$ cat src/rtl/pipe_ctrl.sv
// pipe_ctrl: stall/flush generation and exception/eret/interrupt PC redirect for the 5-stage pipeline.
// Interrupt path (irq, int_en, int_detect) is present only when PIPE_IRQ_EN is defined.
module pipe_ctrl #(
  parameter int                ADDR_W     = 30,
  parameter int                EXP_W      = 3,
  parameter logic [ADDR_W-1:0] EXC_VECTOR = '0
) (
  input  logic              clk,
  input  logic              reset,
  input  logic              if_busy,
  input  logic              mem_busy,
  input  logic              ld_hazard,
  input  logic              mem_en,
  input  logic [ADDR_W-1:0] mem_pc,
  input  logic              mem_br_flag,
  input  logic [EXP_W-1:0]  mem_exp_code,
  input  logic              mem_eret,
  input  logic              irq,
  input  logic              int_en_we,
  input  logic              int_en_wd,
  output logic              if_stall,
  output logic              id_stall,
  output logic              ex_stall,
  output logic              mem_stall,
  output logic              if_flush,
  output logic              id_flush,
  output logic              ex_flush,
  output logic              mem_flush,
  output logic              int_detect,
  output logic              pc_load,
  output logic [ADDR_W-1:0] new_pc,
  output logic [ADDR_W-1:0] epc,
  output logic [EXP_W-1:0]  exp_code,
  output logic              int_en
);

  typedef enum logic [1:0] {RUN = 2'd0, TRAP = 2'd1, RET = 2'd2} state_t;

  state_t            state_reg, state_next;
  logic [ADDR_W-1:0] epc_reg;
  logic [EXP_W-1:0]  exp_code_reg;
  logic              int_en_reg;
  logic              stall;
  logic              accept_ok;
  logic              exc_accept, eret_accept, int_accept, trap_accept;
  logic              event_flush;

  assign stall     = if_busy | mem_busy;
  assign if_stall  = stall | ld_hazard;
  assign id_stall  = stall;
  assign ex_stall  = stall;
  assign mem_stall = stall;

  // Events are only taken in RUN with the pipe moving; a stalled MEM register holds them for later.
  assign accept_ok   = (state_reg == RUN) & ~stall & ~reset;
  assign exc_accept  = accept_ok & mem_en & (mem_exp_code != '0);
  assign eret_accept = accept_ok & mem_en & mem_eret & ~exc_accept;

`ifdef PIPE_IRQ_EN
  logic pre_int_en_reg;

  assign int_accept = accept_ok & mem_en & irq & int_en_reg & ~exc_accept & ~eret_accept;

  always_ff @(posedge clk) begin
    if (reset) begin
      int_en_reg     <= 1'b0;
      pre_int_en_reg <= 1'b0;
    end else if (trap_accept) begin
      pre_int_en_reg <= int_en_reg;
      int_en_reg     <= 1'b0;
    end else if (eret_accept) begin
      int_en_reg <= pre_int_en_reg;
    end else if ((state_reg == RUN) && int_en_we) begin
      int_en_reg <= int_en_wd;
    end
  end
`else
  logic unused_irq_inputs;

  assign unused_irq_inputs = ^{irq, int_en_we, int_en_wd};
  assign int_accept        = 1'b0;
  assign int_en_reg        = 1'b0;
`endif

  assign trap_accept = exc_accept | int_accept;

  always_ff @(posedge clk) begin
    if (reset) begin
      state_reg <= RUN;
    end else begin
      state_reg <= state_next;
    end
  end

  always_comb begin
    state_next = state_reg;
    case (state_reg)
      RUN: begin
        if (trap_accept) begin
          state_next = TRAP;
        end else if (eret_accept) begin
          state_next = RET;
        end
      end
      TRAP:    state_next = RUN;
      RET:     state_next = RUN;
      default: state_next = RUN;
    endcase
  end

  // Redirect cycles are suppressed under reset so a reset in TRAP/RET aborts the PC load.
  always_comb begin
    event_flush = 1'b0;
    pc_load     = 1'b0;
    new_pc      = EXC_VECTOR;
    case (state_reg)
      RUN: begin
        event_flush = trap_accept | eret_accept;
      end
      TRAP: begin
        if (!reset) begin
          event_flush = 1'b1;
          pc_load     = 1'b1;
        end
      end
      RET: begin
        if (!reset) begin
          event_flush = 1'b1;
          pc_load     = 1'b1;
          new_pc      = epc_reg;
        end
      end
      default: begin
        event_flush = 1'b0;
      end
    endcase
  end

  assign if_flush   = event_flush;
  assign id_flush   = event_flush | (ld_hazard & ~reset);
  assign ex_flush   = event_flush;
  assign mem_flush  = event_flush;
  assign int_detect = int_accept;

  // A delay-slot instruction must restart at its branch, one word earlier (wraps modulo 2^ADDR_W).
  always_ff @(posedge clk) begin
    if (reset) begin
      epc_reg      <= '0;
      exp_code_reg <= '0;
    end else if (trap_accept) begin
      epc_reg      <= mem_br_flag ? (mem_pc - ADDR_W'(1)) : mem_pc;
      exp_code_reg <= exc_accept ? mem_exp_code : EXP_W'(1);
    end
  end

  assign epc      = epc_reg;
  assign exp_code = exp_code_reg;
  assign int_en   = int_en_reg;

endmodule

$ cat config.mk
export PLATFORM = asap7
export DESIGN_NAME = pipe_ctrl
export DESIGN_NICKNAME = d
export VERILOG_FILES = /design/src/rtl/pipe_ctrl.sv
export SDC_FILE = /design/constraint.sdc
export NUM_CORES = 1
export LEC_CHECK = 0
export BUFFER_PORTS_ARGS = -buffer_cell BUFx2_ASAP7_75t_R
export CAP_MARGIN = 20
export CORE_MARGIN = 0.75
export CORE_UTILIZATION = 50
export CORNER = BC
export CTS_BUF_LIST = BUFx16f_ASAP7_75t_R
export DETAILED_ROUTE_END_ITERATION = 7
export GPL_ROUTABILITY_DRIVEN = 0
export HOLD_SLACK_MARGIN = 12.0
export PLACE_DENSITY = 0.91
export SETUP_SLACK_MARGIN = 15.0
export SLEW_MARGIN = 20
export SYNTH_ARGS = -nofsm -noshare
export SYNTH_HDL_FRONTEND = slang
export SYNTH_SLANG_ARGS = --single-unit
$ cat constraint.sdc
# times in ps, capacitances in fF
create_clock -name clk -period 300 [get_ports clk]
set_clock_uncertainty 5 [all_clocks]
set_input_delay 30 -clock clk [delete_from_list [all_inputs] [get_ports clk]]
set_output_delay 30 -clock clk [all_outputs]
set_load 1 [all_outputs]
======== Word level (Yosys, flattened, before mapping) ========
Cells that the tools add are included.
operators by class
  bitwise gates (word level) .............. 15
  reduce and logical (&&, ||, !) cells .... 6
  muxes and demuxes ....................... 8
  add/sub/neg operators ................... 1
  equality and inequality tests ........... 2
operators by type and width
  kind                     number
  $mux W30                 3
  $sub A30 B1 Y30 const B  1
  $and A1 B1 Y1            7
  $mux W1                  4
  $not A1 Y1               4
  $or A1 B1 Y1             4
  $reduce_or A2 Y1         2
  $reduce_bool A3 Y1       1
  $reduce_or A3 Y1         1
  $eq A2 B1 Y1 const B     1
  $eq A2 B2 Y1 const B     1
  $logic_not A2 Y1         1
  $pmux W1 S2              1
  $reduce_bool A2 Y1       1
word-level totals
  bits in registers ....................... 35
  logic and storage cells ................. 36
  output and inout port bits .............. 74

======== Logic depth before layout (Yosys ltp) ========
Gate-level depths: netlist (run 1).
  depth in word-level cells ............... 11
  depth in mapped cells ................... 7
  mapped depth without buffers ............ 7

======== Worst setup path before layout (run 1) ========
Ideal clock, no wire load.
  path type ............................... reg2out
  start point ............................. register state_reg[1]
  end point ............................... output id_flush
  arrival ................................. 163.7 ps
  slack ................................... 101.3 ps
  cell stages (with the launch flop) ...... 7
  required time ........................... 265.0 ps
  cells stage by stage .................... DFFHQNx1 > AND2x2 > AND4x1 > NAND2x1 > INVx2 > AO221x1 > AO21x1
on the way
  cells in the longest elaborated chain, start to end .. 10
  elaborated cells on any way between the ends .. 14
RTL lines
  what                         RTL line  source
  start: declaration           39        state_t state_reg, state_next;
  start signal: assignment     91        state_reg <= state_next;
  $logic_not A2 Y1             55, 116
  $and A1 B1 Y1 (2 in series)  55        assign accept_ok = (state_reg == RUN) & ~stall & ~reset;
  $and A1 B1 Y1                56, 57
  $and A1 B1 Y1                56        assign exc_accept = accept_ok & mem_en & (mem_exp_code != '0);
  $not A1 Y1                   57        assign eret_accept = accept_ok & mem_en & mem_eret & ~exc_accept;
  $and A1 B1 Y1                57
  $or A1 B1 Y1                 118       event_flush = trap_accept | eret_accept;
  $pmux W1 S2 (*)              116       case (state_reg)
  net ex_flush                 27        output logic ex_flush,
  $or A1 B1 Y1 (*)             140       assign id_flush = event_flush | (ld_hazard & ~reset);
  end: declaration             26        output logic id_flush,
The timed path passes the listed nets; every way through them passes the cells marked *.

======== Worst setup path after layout (run 1) ========
  start point ............................. register state_reg[1]
  end point ............................... output id_flush
on the way
  cells in the longest elaborated chain, start to end .. 10
  elaborated cells on any way between the ends .. 14
RTL lines
  what                         RTL line
  $logic_not A2 Y1             55, 116
  $and A1 B1 Y1 (2 in series)  55
  $and A1 B1 Y1                56, 57
  $and A1 B1 Y1                56
  $not A1 Y1                   57
  $and A1 B1 Y1                57
  $or A1 B1 Y1                 118
  $pmux W1 S2 (*)              116
  $or A1 B1 Y1 (*)             140
Mark *: on every way between the ends. The rest lies on a longest branch, timed or not.

==> impl_metrics.json, run 1 <==
{
  "status": "finished clean",
  "maxSlewViolCount": 0,
  "cts_buffers": 5,
  "place_inst": 440,
  "grt_usage_pct": 9.65,
  "setup_violations": 0,
  "maxCapViolCount": 0,
  "drive_above_1_share_pct": 50.0,
  "pwr-share-seq_pct": 38.4,
  "comb_power_share_pct": 14.9,
  "netlist.area_leader.share_pct": 30.0,
  "insertion_delay_ps": 31,
  "drt-pass1-iter-count": 4,
  "hp-start": "mem_eret",
  "crit_required_ps": 265,
  "hold_depth": 3,
  "worstPathArrival_ps": 228,
  "min_to": "state_reg[1]",
  "period_share_pct": 87.5,
  "min_path_type": "in2reg",
  "cts_sinks": 35,
  "synthTopCellsByArea": "DFFHQNx1 (30%), NOR2x1 (9.5%), OA21x2 (6.6%)",
  "swShare_pct": 23.3,
  "drt-total-wl_um": 744,
  "fin_cells": 448,
  "synthArstFlopShare_pct": 0,
  "final_nets": 431,
  "netlist_area_um2": 34.0,
  "io_buffers": 112,
  "clk_pin_slew_ps": 8,
  "yosysMostFrequentCell": "NOR2x1",
  "ys_warn_count": 1,
  "start_util_pct": 51.1,
  "cts_root_buf": "BUFx16f",
  "postCtsHoldBufs": 0,
  "drc": 0,
  "final_util_pct": 66.9,
  "post-cts-setup-buffers": 0,
  "rr_startpoint": "state_reg[1]",
  "die_y_um": 9.74,
  "clk_path_buf_depth": 2,
  "p_sw_mw": 0.115,
  "grt_pass1_vias": 2895,
  "syn_inst": 283,
  "antenna_left": 0,
  "grt_max_degree": 35,
  "drtIter0Drc": 31,
  "fin_crit_ps": 263,
  "internal_power_mw": 0.380,
  "rr_endpoint": "epc[24]",
  "core-area_um2": 66.5,
  "r2r_slack_ps": 71,
  "n_antenna_cell": 0,
  "dpl.hpwl_um": 581,
  "die_w_um": 9.74,
  "cp-end-kind": "primary output",
  "p_clk_share_pct": 46.6,
  "power_density_nw_per_um2": 11100,
  "critPathKind": "reg2out",
  "synth-main-ff-cell": "DFFHQNx1",
  "hold_viol_final": 0,
  "largest_register_ffs": 30,
  "dieArea_um2": 94.9,
  "syn_to_final_growth_pct": 30.9,
  "fillers": 386,
  "worstSetupStartpointType": "flip-flop",
  "io_pins": 118,
  "num_rows": 30,
  "wl_per_cell_um": 1.66,
  "grt.overflow.total": 0,
  "slew_headroom_pct": 75.2,
  "synth_common_cells": "NOR2x1 (37), DFFHQNx1 (35), INVx1 (35), OA21x2 (22), OR3x1 (20)",
  "r2r_cells": 7,
  "ys_ff_latch": 35,
  "grt_pass1_wl_um": 1220,
  "setup-tns-final_ps": 0,
  "avgSynthCellArea_um2": 0.120,
  "cp_max_fo": 16,
  "viasPerCell": 6.37,
  "max_freq_mhz": 3810,
  "dr_total_vias": 2853,
  "cts_resized": 0,
  "worst_pin_slew_ps": 79.2,
  "cts_tree": "done",
  "cts_htree_levels": 2,
  "yosysSeqAreaShare_pct": 30.0,
  "rsz0062_at_grt": "false",
  "ir_worst_vdd_mv": 3.93,
  "synth_largest_area_cell": "DFFHQNx1",
  "synth_cell_types": 31,
  "p_leak_nw": 28.8
}
==> critical path, stage by stage (launching register included) <==
cell and delay (ps):
DFFHQNx1 41, AND2x2 20, AND4x1 24, NAND2x1 19, INVx2 24, AO221x1 35, AO21x1 18, BUFx2 14
==> layer usage <==
metal / vias to the layer above / global-route usage [%] / wire, um
M1: 1143 / - / -
M2: 1425 / 20.1 / 272
M3: 217 / 18.7 / 335
M4: 68 / 3.59 / 84
M5: 0 / 4.72 / 50
M6: 0 / 0 / 0
M7: - / 0 / 0
==> power by group through the flow <==
stage	sequential (mW)	clock [mW]	combinational, mW
4_1_cts	0.191	0.232	0.0740
3_3_place_gp	0.194	0	0.0730
3_5_place_dp	0.194	0	0.0737
6_report	0.190	0.231	0.0739
5_1_grt	0.190	0.238	0.0773
2_1_floorplan	0.194	0	0.0448
==> logic make-up (layout without fill, tap and decap cells) <==
logic type	after synthesis	count (layout)	synth area share (%)
XOR/XNOR	27	27	12.9
buffers and inverters	59	163	9.87
AO/OA/AOI/OAI	61	61	19.8
flip-flops	35	35	30.0
other	1	2	0.129
AND/OR/NAND/NOR	100	100	27.3
==> metrics by stage <==
step           power, mW  hold slack [ps]  area, um^2  setup slack [ps]
6_report           0.495             12.6        44.5              37.5
5_1_grt            0.506             12.8        44.5              27.5
4_1_cts            0.496             12.9        44.5              35.9
3_5_place_dp       0.268             40.7        42.7              55.6
3_3_place_gp       0.267             40.2        42.7              58.7
2_1_floorplan      0.239             29.8        34.0               101
==> cells in the final DEF, fill, tap and decap left out, types with 3 or more instances in the layout <==
cell,instances
XOR2x2,10
XNOR2x1,3
OA211x2,5
OR4x1,15
AO22x1,3
BUFx3,5
OR2x2,9
AO21x1,13
BUFx2,112
OR5x1,7
OR3x1,20
XNOR2x2,14
INVx1,36
NOR2x1,37
AND2x2,6
AOI21x1,11
INVx2,5
DFFHQNx1,35
OA21x2,22
BUFx16f,5
==> area by class of cell <==
class,instances,area [um^2],area share [%]
clock buffers,5,1.60,3.61
clock inverters,3,0.160,0.361
inverters,38,1.71,3.83
multi-input cells,188,20.4,45.8
flip-flops and latches,35,10.2,22.9
well taps,60,1.75,3.93
tie cells,2,0.0875,0.197
repair buffers,117,8.60,19.3
==> worst max path at each step <==
stage	startpoint	end	slack (ps)	cells past startpoint
global placement	reset	epc[17]	59	8
finish	state_reg[1]	id_flush	37	7
detailed placement	reset	epc[17]	56	8
global route	state_reg[1]	id_flush	28	7
floorplan	state_reg[1]	id_flush	101	6
CTS	state_reg[1]	id_flush	36	7
No activity file was read; power rests on OpenSTA's default activity.
==> run 2, diff against run 1 <==
--- a/config.mk
+++ b/config.mk
@@ -14,7 +14,7 @@
 export DETAILED_ROUTE_END_ITERATION = 7
 export GPL_ROUTABILITY_DRIVEN = 0
 export HOLD_SLACK_MARGIN = 12.0
-export PLACE_DENSITY = 0.91
+export PLACE_DENSITY = 0.87
 export SETUP_SLACK_MARGIN = 15.0
 export SLEW_MARGIN = 20
 export SYNTH_ARGS = -nofsm -noshare
==> run 2 against run 1 <==
Against the previous run:
- routed wire length rose by 1.3%
- clock-buffer cell count unchanged
- power hardly changed
- core utilization unchanged
- clock power about the same
- sequential share of layout area stayed put
- critical endpoint unchanged
==> impl_metrics.json, run 2 (synthesis results as in run 1) <==
{
  "max_stage_delay_ps": 40,
  "grt_pass1_vias": 2850,
  "period_share_pct": 86.7,
  "drtIter0Drc": 25,
  "drc": 0,
  "cts_root_buf": "BUFx16f",
  "start_util_pct": 51.1,
  "cp-end-kind": "primary output",
  "die_w_um": 9.74,
  "final_nets": 431,
  "syn_to_final_growth_pct": 30.9,
  "antenna_left": 0,
  "crit_required_ps": 265,
  "critical_path_depth": 7,
  "clk_path_buf_depth": 2,
  "hold_viol_final": 0,
  "internal_power_mw": 0.380,
  "comb_power_share_pct": 14.9,
  "largest_register_ffs": 30,
  "grt_usage_pct": 9.75,
  "crit_chain": "AND2x2 -> AND4x1 -> NAND2x1 -> INVx2 -> AO221x1 -> AO21x1 -> BUFx2",
  "setup_violations": 0,
  "dr_total_vias": 2894,
  "postCtsHoldBufs": 0,
  "power_density_nw_per_um2": 11100,
  "fin_crit_ps": 260,
  "insertion_delay_ps": 31,
  "dieArea_um2": 94.9,
  "worstSetupEndpoint": "id_flush",
  "cp_slowest_cell": "DFFHQNx1",
  "rr_endpoint": "epc[17]",
  "layout_commonest_cell": "BUFx2",
  "cp_max_fo": 17,
  "swShare_pct": 23.3,
  "cts_htree_levels": 2,
  "p_sw_mw": 0.115,
  "viasPerCell": 6.46,
  "timing.final.ws_setup_ps": 39.8,
  "worst_pin_slew_ps": 88.4,
  "grt_pass1_wl_um": 1220,
  "num_rows": 30,
  "status": "finished clean",
  "dpl.hpwl_um": 585,
  "grt.overflow.total": 0,
  "critPathLaunch": "state_reg[1]",
  "min_path_type": "in2reg",
  "setup-tns-final_ps": 0,
  "rsz0062_at_grt": "false",
  "ir_worst_vdd_mv": 4.31,
  "layout_common_cells": "BUFx2 (112), NOR2x1 (37), INVx1 (36)",
  "cts_resized": 0,
  "path_buf_inv": 2,
  "hold_depth": 3,
  "post-cts-setup-buffers": 0,
  "final_util_pct": 66.9,
  "r2r_slack_ps": 75,
  "io_buffers": 112,
  "worstSetupStartpointType": "flip-flop",
  "rr_startpoint": "state_reg[1]",
  "clk_pin_slew_ps": 8,
  "maxCapViolCount": 0,
  "drt-pass1-iter-count": 4,
  "critPathTopFamily": "simple AND/OR/NAND/NOR gates",
  "worstPathArrival_ps": 225,
  "max_freq_mhz": 3840,
  "io_pins": 118,
  "slew_headroom_pct": 72.4,
  "drt-total-wl_um": 754,
  "die_y_um": 9.74,
  "grt_max_degree": 35,
  "critPathKind": "reg2out",
  "p_clk_share_pct": 46.6,
  "wl_per_cell_um": 1.68,
  "maxSlewViolCount": 0,
  "cts_tree": "done",
  "r2r_cells": 7,
  "p_leak_nw": 28.8,
  "pre_cts_ws_ps": 58.2,
  "core-area_um2": 66.5,
  "drive_above_1_share_pct": 50.0,
  "cts_buffers": 5,
  "cts_sinks": 35,
  "total_power_mw": 0.495,
  "pwr-share-seq_pct": 38.5,
  "n_antenna_cell": 0
}
==> run 2: per-layer routing <==
layer	wire, um	GRT usage [%]	vias to the layer above
M1	-	-	1144
M2	281	19.9	1467
M3	350	19.4	196
M4	64	3.00	85
M5	57	5.16	2
M6	0	0	0
M7	0	0	-
==> run 2: cell type report <==
| class | count | area (um^2) |
|---|---|---|
| fill | 398 | 22.0 |
| multi-input combinational | 188 | 20.4 |
| sequential | 35 | 10.2 |
| timing repair buffer | 117 | 8.60 |
| tap | 60 | 1.75 |
| inverter | 38 | 1.71 |
| clock buffer | 5 | 1.60 |
| clock inverter | 3 | 0.160 |
| tie | 2 | 0.0875 |
==> run 2: tightest hold or removal path, delay by kind of cell <==
kind                   cells  cell delay (ps)
AND/OR/NAND/NOR            2               17
buffers and inverters      1               12
==> run 2: power by group through the flow <==
stage / clock network [mW] / registers [mW] / logic (mW)
floorplan: 0 / 0.194 / 0.0448
global placement: 0 / 0.194 / 0.0729
detailed placement: 0 / 0.194 / 0.0738
CTS: 0.232 / 0.191 / 0.0740
global route: 0.237 / 0.191 / 0.0773
finish: 0.231 / 0.190 / 0.0739
==> run 2: worst min-delay path by stage <==
stage	endpoint	from	slack [ps]
detailed placement	epc[1]	epc[1]	41
CTS	state_reg[1]	mem_eret	13
finish	state_reg[1]	mem_eret	13
floorplan	epc[7]	reset	30
global placement	epc[1]	epc[1]	40
global route	state_reg[1]	mem_eret	13
==> run 2: through the flow <==
step	hold slack, ps	area, um^2	cells
after floorplan	29.8	34.0	284
after global placement	40.2	42.7	440
after detailed placement	41.0	42.7	440
after CTS	13.0	44.5	448
after global routing	13.2	44.5	448
final	13.2	44.5	448
==> run 3, diff against run 2 <==
==> constraint.sdc (replaced) <==
# times in ps, capacitances in fF
create_clock -name clk -period 315 [get_ports clk]
set_clock_uncertainty 5 [all_clocks]
set_input_delay 31.5 -clock clk [delete_from_list [all_inputs] [get_ports clk]]
set_output_delay 31.5 -clock clk [all_outputs]
set_load 1 [all_outputs]
==> run 3 against run 2 <==
Against the previous run:
- hold slack improved by 2.0 ps
- global-route usage shrank 0.35 points
- sequential cell count did not move
- power decreased by 6.2%
- design area down 0.26%
- clock power down 8%
- routed wire length decreased by 2.0%
- first-iteration DRC count up 68%
- cell count shrank 0.45%
- core utilization decreased by 0.18 points
- critical endpoint unchanged
- largest power group unchanged
==> impl_metrics.json, run 3 (synthesis results as in run 1) <==
{
  "maxSlewViolCount": 0,
  "worst_pin_slew_ps": 79.4,
  "cts_sinks": 35,
  "largest_register_ffs": 30,
  "p_leak_nw": 28.7,
  "drt-pass1-iter-count": 4,
  "antenna_left": 0,
  "drt-total-wl_um": 739,
  "cts_htree_levels": 2,
  "drc": 0,
  "r2r_cells": 7,
  "layout_commonest_cell": "BUFx2",
  "core-area_um2": 66.5,
  "timing.final.ws_setup_ps": 50.9,
  "syn_to_final_growth_pct": 30.6,
  "clk_path_buf_depth": 2,
  "grt_pass1_wl_um": 1200,
  "viasPerCell": 6.48,
  "grt_usage_pct": 9.40,
  "cts_tree": "done",
  "layout_common_cells": "BUFx2 (112), NOR2x1 (37), INVx1 (36)",
  "critPathKind": "reg2out",
  "pre_cts_ws_ps": 71.8,
  "slew_headroom_pct": 75.2,
  "dpl_cell_area_um2": 42.7,
  "grt.overflow.total": 0,
  "clk_pin_slew_ps": 7,
  "fin_area_um2": 44.4,
  "dr_total_vias": 2889,
  "total_power_mw": 0.464,
  "rsz0062_at_grt": "false",
  "num_rows": 30,
  "wl_per_cell_um": 1.66,
  "start_util_pct": 51.1,
  "die_w_um": 9.74,
  "maxCapViolCount": 0,
  "fin_crit_ps": 264,
  "grt_pass1_vias": 2799,
  "cts_buffers": 5,
  "hold_depth": 3,
  "status": "finished clean",
  "worstSetupStartpointType": "flip-flop",
  "insertion_delay_ps": 30,
  "cts_root_buf": "BUFx16f",
  "die_y_um": 9.74,
  "dieArea_um2": 94.9,
  "fin_cells": 446,
  "power_density_nw_per_um2": 10500,
  "setup-tns-final_ps": 0,
  "place_inst": 440,
  "io_pins": 118,
  "max_freq_mhz": 3790,
  "cp-end-kind": "primary output",
  "postCtsHoldBufs": 0,
  "dpl.hpwl_um": 575,
  "drive_above_1_share_pct": 49.7,
  "cts_resized": 0,
  "hold_viol_final": 0,
  "fillers": 383,
  "period_share_pct": 83.8,
  "worstPathArrival_ps": 228,
  "min_path_type": "in2reg",
  "final_nets": 431,
  "n_antenna_cell": 0,
  "post-cts-setup-buffers": 0,
  "cp_max_fo": 17,
  "setup_violations": 0,
  "drtIter0Drc": 42,
  "io_buffers": 112,
  "ir_worst_vdd_mv": 5.85,
  "grt_max_degree": 35,
  "crit_required_ps": 279
}
==> run 3: metrics by stage <==
| stage | hold slack (ps) | utilization (%) |
|---|---|---|
| final | 15.3 | 66.7 |
| after CTS | 14.6 | 66.7 |
| after global routing | 15.0 | 66.7 |
| after global placement | 40.2 | 64.3 |
| after floorplan | 31.3 | - |
| after detailed placement | 39.7 | 64.3 |
==> run 3: layout make-up <==
| cell class | count | area (um^2) | area share [%] |
|---|---|---|---|
| Tie cell | 2 | 0.0875 | 0.197 |
| Multi-Input combinational cell | 188 | 20.4 | 45.9 |
| Tap cell | 60 | 1.75 | 3.94 |
| Clock inverter | 1 | 0.0437 | 0.0986 |
| Sequential cell | 35 | 10.2 | 23.0 |
| Timing Repair Buffer | 117 | 8.60 | 19.4 |
| Clock buffer | 5 | 1.60 | 3.61 |
| Inverter | 38 | 1.71 | 3.84 |
==> run 3: layer usage <==
layer	track usage [%]	wire length (um)	vias up
M1	-	-	1142
M2	19.8	275	1465
M3	18.0	332	214
M4	3.04	73	66
M5	5.12	57	2
M6	0	0	0
M7	0	0	-
==> run 3: power by group <==
group          switching [mW]  internal [mW]
registers             0.00439          0.177
logic                  0.0324         0.0379
clock network          0.0673          0.145
==> run 3: path summary, 6_finish.rpt <==
path                                    from      endpoint  slack [ps]
worst max register to register  state_reg[1]       epc[27]          87
worst min register to register        epc[1]        epc[1]          41
worst min-delay path                mem_eret  state_reg[1]          15
worst max-delay path            state_reg[1]      id_flush          51
==> run 3: worst max-delay path: stages (launching register included) <==
cell and delay [ps]:
DFFHQNx1 41, AND2x2 19, AND4x1 24, NAND2x1 20, INVx2 24, AO221x1 35, AO21x1 18, BUFx2 14
